[src/rtl/config_loader_pkg.sv]
`default_nettype none
// ============================================================================
//  Module      : config_loader_pkg
//  Description : Shared constants and state encoding for the config loader.
//  Revision    : 1.0 - initial release
// ============================================================================
package config_loader_pkg;

    localparam int c_config_width = 34688;
    localparam int c_word_width   = 32;
    localparam int c_clear_cycles = 4;

    typedef enum logic [1:0] {
        ST_IDLE  = 2'd0,
        ST_CLEAR = 2'd1,
        ST_SHIFT = 2'd2,
        ST_DONE  = 2'd3
    } loader_state_t;

endpackage
`default_nettype wire

[src/rtl/config_loader_if.sv]
`default_nettype none
// ============================================================================
//  Module      : config_loader_if
//  Description : Bitstream word stream (valid/ready) into the config loader.
//  Revision    : 1.0 - initial release
// ============================================================================
interface config_loader_if #(
    parameter int WORD_WIDTH = 32
) ();

    logic [WORD_WIDTH-1:0] word_data;
    logic                  word_valid;
    logic                  word_ready;

    modport master (
        output word_data,
        output word_valid,
        input  word_ready
    );

    modport slave (
        input  word_data,
        input  word_valid,
        output word_ready
    );

endinterface
`default_nettype wire

[src/rtl/config_loader_word_serializer.sv]
`default_nettype none
// ============================================================================
//  Module      : config_word_serializer
//  Description : Holds one bitstream word and presents it MSB first.
//  Revision    : 1.0 - initial release
// ============================================================================
module config_word_serializer #(
    parameter int WORD_WIDTH = 32
) (
    input  logic                  clk,
    input  logic                  rst,
    input  logic                  flush,
    input  logic                  load,
    input  logic [WORD_WIDTH-1:0] load_data,
    output logic                  bit_out,
    output logic                  bit_valid,
    output logic                  last_bit
);

    localparam int c_cnt_w = $clog2(WORD_WIDTH);
    localparam logic [c_cnt_w-1:0] c_last_idx = c_cnt_w'(WORD_WIDTH - 1);

    logic [WORD_WIDTH-1:0] r_word;
    logic [c_cnt_w-1:0]    r_bit_cnt;
    logic                  r_empty;

    // A load on the last bit cycle replaces the word with no gap between words.
    always_ff @(posedge clk) begin
        if (rst || flush) begin
            r_word    <= '0;
            r_bit_cnt <= '0;
            r_empty   <= 1'b1;
        end else if (load) begin
            r_word    <= load_data;
            r_bit_cnt <= c_last_idx;
            r_empty   <= 1'b0;
        end else if (!r_empty) begin
            if (r_bit_cnt == '0) begin
                r_empty <= 1'b1;
            end else begin
                r_word    <= {r_word[WORD_WIDTH-2:0], 1'b0};
                r_bit_cnt <= r_bit_cnt - c_cnt_w'(1);
            end
        end
    end

    assign bit_out   = r_word[WORD_WIDTH-1];
    assign bit_valid = !r_empty;
    assign last_bit  = !r_empty && (r_bit_cnt == '0);

endmodule
`default_nettype wire

[src/rtl/config_loader.sv]
`default_nettype none
// ============================================================================
//  Module      : config_loader
//  Description : Streams a full bitstream serially into the core config chain.
//  Revision    : 1.0 - initial release
// ============================================================================
module config_loader
    import config_loader_pkg::*;
#(
    parameter int CONFIG_WIDTH = c_config_width,
    parameter int WORD_WIDTH   = c_word_width,
    parameter int CLEAR_CYCLES = c_clear_cycles
) (
    input  logic            clock,
    input  logic            reset,
    input  logic            start,
    input  logic            abort,
    config_loader_if.slave  word_if,
    output logic            config_in,
    output logic            config_enable,
    output logic            config_nreset,
    output logic            busy,
    output logic            done
);

    localparam int c_num_words_i = CONFIG_WIDTH / WORD_WIDTH;
    localparam int c_wcnt_w      = $clog2(c_num_words_i) + 1;
    localparam int c_clr_w       = $clog2(CLEAR_CYCLES) + 1;
    localparam logic [c_wcnt_w-1:0] c_num_words = c_wcnt_w'(c_num_words_i);
    localparam logic [c_clr_w-1:0]  c_clr_last  = c_clr_w'(CLEAR_CYCLES - 1);

    loader_state_t         r_state;
    loader_state_t         w_state_next;
    logic [c_wcnt_w-1:0]   r_word_cnt;
    logic [c_clr_w-1:0]    r_clr_cnt;
    logic                  w_ready;
    logic                  w_enable;
    logic                  w_accept;
    logic                  w_start_load;
    logic                  w_ser_flush;
    logic                  w_ser_bit;
    logic                  w_ser_valid;
    logic                  w_ser_last;

    assign w_start_load = ((r_state == ST_IDLE) || (r_state == ST_DONE)) && start && !abort;
    assign w_accept     = w_ready && word_if.word_valid;
    assign w_ser_flush  = (r_state != ST_SHIFT) || abort;
    assign word_if.word_ready = w_ready;

    always_ff @(posedge clock) begin
        if (reset) begin
            r_state <= ST_IDLE;
        end else begin
            r_state <= w_state_next;
        end
    end

    // Abort gates enable and ready in its own cycle so nothing more reaches the chain.
    always_comb begin
        w_state_next  = r_state;
        w_ready       = 1'b0;
        w_enable      = 1'b0;
        config_nreset = 1'b1;
        busy          = 1'b0;
        done          = 1'b0;
        case (r_state)
            ST_IDLE, ST_DONE: begin
                done = (r_state == ST_DONE);
                if (start && !abort) w_state_next = ST_CLEAR;
            end
            ST_CLEAR: begin
                busy          = 1'b1;
                config_nreset = 1'b0;
                if (abort)                        w_state_next = ST_IDLE;
                else if (r_clr_cnt == c_clr_last) w_state_next = ST_SHIFT;
            end
            ST_SHIFT: begin
                busy = 1'b1;
                if (abort) begin
                    w_state_next = ST_IDLE;
                end else begin
                    w_ready  = (r_word_cnt != c_num_words) && (!w_ser_valid || w_ser_last);
                    w_enable = w_ser_valid;
                    if (w_ser_last && (r_word_cnt == c_num_words)) w_state_next = ST_DONE;
                end
            end
            default: w_state_next = ST_IDLE;
        endcase
        config_enable = w_enable;
        config_in     = w_enable & w_ser_bit;
    end

    always_ff @(posedge clock) begin
        if (reset || w_start_load) begin
            r_word_cnt <= '0;
            r_clr_cnt  <= '0;
        end else begin
            if (r_state == ST_CLEAR) r_clr_cnt  <= r_clr_cnt + c_clr_w'(1);
            if (w_accept)            r_word_cnt <= r_word_cnt + c_wcnt_w'(1);
        end
    end

    config_word_serializer #(
        .WORD_WIDTH (WORD_WIDTH)
    ) u_serializer (
        .clk       (clock),
        .rst       (reset),
        .flush     (w_ser_flush),
        .load      (w_accept),
        .load_data (word_if.word_data),
        .bit_out   (w_ser_bit),
        .bit_valid (w_ser_valid),
        .last_bit  (w_ser_last)
    );

endmodule
`default_nettype wire

[src/flat_wrapper.sv]
// flat-port wrapper written by rule: the top's interface ports become plain ports
module config_loader_flat import config_loader_pkg::*;
#(
    parameter int CONFIG_WIDTH = c_config_width,
    parameter int WORD_WIDTH   = c_word_width,
    parameter int CLEAR_CYCLES = c_clear_cycles
)
  (clock, reset, start, abort, config_in, config_enable, config_nreset, busy, done, word_if_word_data, word_if_word_valid, word_if_word_ready);
  config_loader_if #(.WORD_WIDTH(WORD_WIDTH)) word_if_i ();
  input  logic clock;
  input  logic reset;
  input  logic start;
  input  logic abort;
  output logic config_in;
  output logic config_enable;
  output logic config_nreset;
  output logic busy;
  output logic done;
  input wire logic [$bits(word_if_i.word_data)-1:0] word_if_word_data;
  input wire logic [$bits(word_if_i.word_valid)-1:0] word_if_word_valid;
  output wire logic [$bits(word_if_i.word_ready)-1:0] word_if_word_ready;
  assign word_if_i.word_data = word_if_word_data;
  assign word_if_i.word_valid = word_if_word_valid;
  assign word_if_word_ready = word_if_i.word_ready;
  config_loader #(.CONFIG_WIDTH(CONFIG_WIDTH), .WORD_WIDTH(WORD_WIDTH), .CLEAR_CYCLES(CLEAR_CYCLES)) u_core (.clock(clock), .reset(reset), .start(start), .abort(abort), .word_if(word_if_i), .config_in(config_in), .config_enable(config_enable), .config_nreset(config_nreset), .busy(busy), .done(done));
endmodule
[config.mk]
export PLATFORM = asap7
export DESIGN_NAME = config_loader_flat
export DESIGN_NICKNAME = d
export VERILOG_FILES = /design/src/rtl/config_loader_pkg.sv /design/src/rtl/config_loader_if.sv /design/src/rtl/config_loader_word_serializer.sv /design/src/rtl/config_loader.sv /design/src/flat_wrapper.sv
export SDC_FILE = /design/constraint.sdc
export NUM_CORES = 1
export LEC_CHECK = 0
export BUFFER_PORTS_ARGS = -buffer_cell BUFx2_ASAP7_75t_R
export CAP_MARGIN = 10
export CORE_ASPECT_RATIO = 0.7
export CORE_MARGIN = 1.5
export CORE_UTILIZATION = 50
export CORNER = WC
export DETAILED_ROUTE_END_ITERATION = 10
export PLACE_DENSITY = 0.76
export SYNTH_ARGS = -nofsm -noshare
export SYNTH_HDL_FRONTEND = slang
export SYNTH_SLANG_ARGS = --single-unit
export TNS_END_PERCENT = 1
[constraint.sdc]
# times in ps, capacitances in fF
create_clock -name clock -period 580 [get_ports clock]
set_input_delay 116 -clock clock [delete_from_list [all_inputs] [get_ports clock]]
set_output_delay 116 -clock clock [all_outputs]
set_load 5 [all_outputs]
==> metrics.md <==
| Metric | Value |
|---|---|
| Prevailing post-synth register cell | DFFHQNx1 |
| Most common cell after layout, fill and taps aside | DFFHQNx1 |
| Die area | 142.4 µm² |
| Post-synthesis cell area | 39.60 µm² |
| Area Overhead vs Synth | 12.37% |
| Vias in the first global route | 2435 |
| Cells after synthesis | 306 |
| WP buf/inv | 2 |
| RSZ-0062 raised after global routing | no |
| Total track usage | 0.05775 |
| DR vias/cell | 6.653 |
| Vias | 2661 |
| Share of layout cells above drive strength 1 | 0.3728 |
| Clock sink total | 55 |
| ANT cells | 0 |
| M2 usage | 0.1464 |
| Critical path class | register to output pin |
| Final Skew | 11.07 ps |
| GR Util M4 | 0.01970 |
| Htree depth | 2 |
| Post-CTS Hold Fix Bufs | 0 |
| WL final | 671 µm |
| Core area | 77.16 µm² |
| DRT antenna net count | 0 |
| Fin crit share | 0.9635 |
| Crit. End Element | output pin |
| # Max-Cap Violations | 0 |
| CP cell instances | AND4x1 -> AND5x1 -> AND2x4 -> OR3x1 -> INVx1 -> BUFx2 |
| Root Driver | BUFx2 |
| Final Max Tran Viols | 0 |
| Worst slew margin | 0.3359 |
| Critical Path Stages | 6 |
| Placer Congestion | 0.5068 |
| F_max | 1.789 GHz |
| Power per standard cell area | 3344 nW/µm² |
| CTS tree | done |
| GR peak layer | M2 |
| Ports | 43 |
| Worst Path Required | 464 ps |
| Cts bufs inserted | 5 |
| Global-route wire length before repair | 1105 µm |
| GR Overflow Total | 0 |
| Hold Crit Class | input port to register |
| Overall Power | 0.0001488 W |
| Die W | 13.64 µm |
| M3 usage | 0.09791 |
| Most frequent cells in the layout | 55 x DFFHQNx1, 53 x BUFx2, 44 x INVx1 |
| Clock Path Buffers | 2 |
| IO Port Bufs | 42 |
| # DRC | 0 |
| Vertical die dimension | 10.45 µm |
| Synth warnings | 1 |
| Largest net degree at the start of global routing | 39 |
| Setup TNS | 0 ps |
| Final setup fails | 0 |
| Post-synthesis register bit count | 55 |
| Later-pin clock latency in the skew report | 90 ps |
| Wirelength per Cell | 1.678 µm |
| Post-synthesis cell type count | 29 |
| Worst hold stages | 3 |
| Worst path slowest cell | DFFHQNx1 |
| CTS clk-pin slew, worst paths | 76 ps |
| Final HPWL DP | 472.2 µm |
| Status | finished, final reports clean |
| Worst Reg-to-Reg Cells | 7 |
| Lkg Pwr | 609.0 nW |
| Syn Area/Cell | 0.1294 µm² |
| Synth async-reset ratio | 0 |
| Slew @ Worst Pin | 212.5 ps |
| Crit path max-delay family | simple AND/OR/NAND/NOR gates |
| NumNets Final | 382 |
| Flop2flop setup slack | 53 ps |
| Endpoints failing hold | 0 |
| Initial DRC count | 110 |
| Seq/Total Area, Yosys | 0.4050 |
| Worst VDD drop | 1757 µV |
| Critical-path maximum fanout | 10 |
| CP arrival | 443 ps |
| Synth Net Count | 343 |
| Drt pass-1 iters | 2 |
| Final min period | 558.8 ps |
| Max stage delay on crit path | 100 ps |
| Initial core utilization | 0.5132 |
| Placement row count | 27 |
| Element type at the critical path start | register |
-- synthesized netlist by cell type (6+ instances only) --
master | n | area share
DFFHQNx1 | 55 | 0.41
INVx1 | 44 | 0.049
OA21x2 | 37 | 0.095
NOR2x1 | 33 | 0.073
AO22x1 | 31 | 0.10
BUFx2 | 15 | 0.028
AND2x2 | 12 | 0.027
AND3x1 | 10 | 0.022
OAI21x1 | 10 | 0.029
OR3x1 | 10 | 0.022
NAND2x1 | 6 | 0.013
XNOR2x2 | 6 | 0.024
-- report_power, final --
| part | internal (W) | switching (W) |
|---|---|---|
| clock | 0.0000219 | 0.0000284 |
| combinational | 0.00000469 | 0.00000435 |
| sequential | 0.0000884 | 0.000000475 |
-- state kept, by name, summed over array words and instances (netlist names) --
register	cells
u_core.r_clr_cnt	3
u_core.r_word_cnt	12
u_core.r_state	2
u_core.u_serializer.r_bit_cnt	5
u_core.u_serializer.r_word	32
u_core.u_serializer.r_empty	1
-- path summary, 6_finish.rpt --
check / to / start
worst max register to register: u_core.u_serializer.r_word[24]$_SDFFE_PP0P_ / u_core.r_state[0]$_SDFFE_PP0P_
worst max-delay path: word_if_word_ready / u_core.r_word_cnt[8]$_SDFFE_PP0P_
worst min register to register: u_core.r_word_cnt[9]$_SDFFE_PP0P_ / u_core.r_word_cnt[9]$_SDFFE_PP0P_
worst min-delay path: u_core.r_state[1]$_SDFFE_PP0P_ / reset
-- worst reg2reg max path, stage by stage, from the launching register on --
cell and delay [ps]:
DFFHQNx1 127, INVx1 50, OR3x1 57, OR3x1 82
NOR2x1 27, BUFx3 68, AO22x1 62, OA21x2 34
-- metal layers --
metal  up-vias  wire length [µm]
M2        1413               310
M4          26                49
M1        1107                 -
M5           0                31
M7           -                 0
M6           0                 0
M3         115               280
-- final cells by class --
type / instances / area [µm²]
fill: 397 / 32.66
multi-input combinational: 188 / 20.19
sequential: 55 / 16.04
timing repair buffer: 51 / 3.820
inverter: 44 / 1.925
tap: 54 / 1.575
clock buffer: 6 / 0.8019
clock inverter: 2 / 0.1458
-- cells by family (layout without fill, tap and decap cells) --
kind of cell / Yosys count / count (layout) / synth area share
simple gates: 89 / 89 / 0.2095
xor+xnor: 10 / 10 / 0.04050
flops: 55 / 55 / 0.4050
buf+inv: 63 / 103 / 0.08652
compound gates: 89 / 89 / 0.2585
-- metrics by stage --
stage | instances | hold WS (ps) | util | instance area [µm²] | worst slack [ps]
floorplan | 306 | 98.23 | - | 39.60 | 92.02
global placement | 388 | 102.6 | 0.5599 | 43.20 | 83.03
detailed placement | 388 | 102.6 | 0.5599 | 43.20 | 74.61
CTS | 400 | 51.53 | 0.5760 | 44.44 | 2.556
global route | 400 | 50.38 | 0.5767 | 44.50 | 4.445
finish | 400 | 54.01 | 0.5767 | 44.50 | 21.16
-- repair_timing --
item	CTS	global route
setup buffers	4	0
setup endpoints to repair	1	1
resized for setup	0	1
No activity file was read; power rests on OpenSTA's default activity.
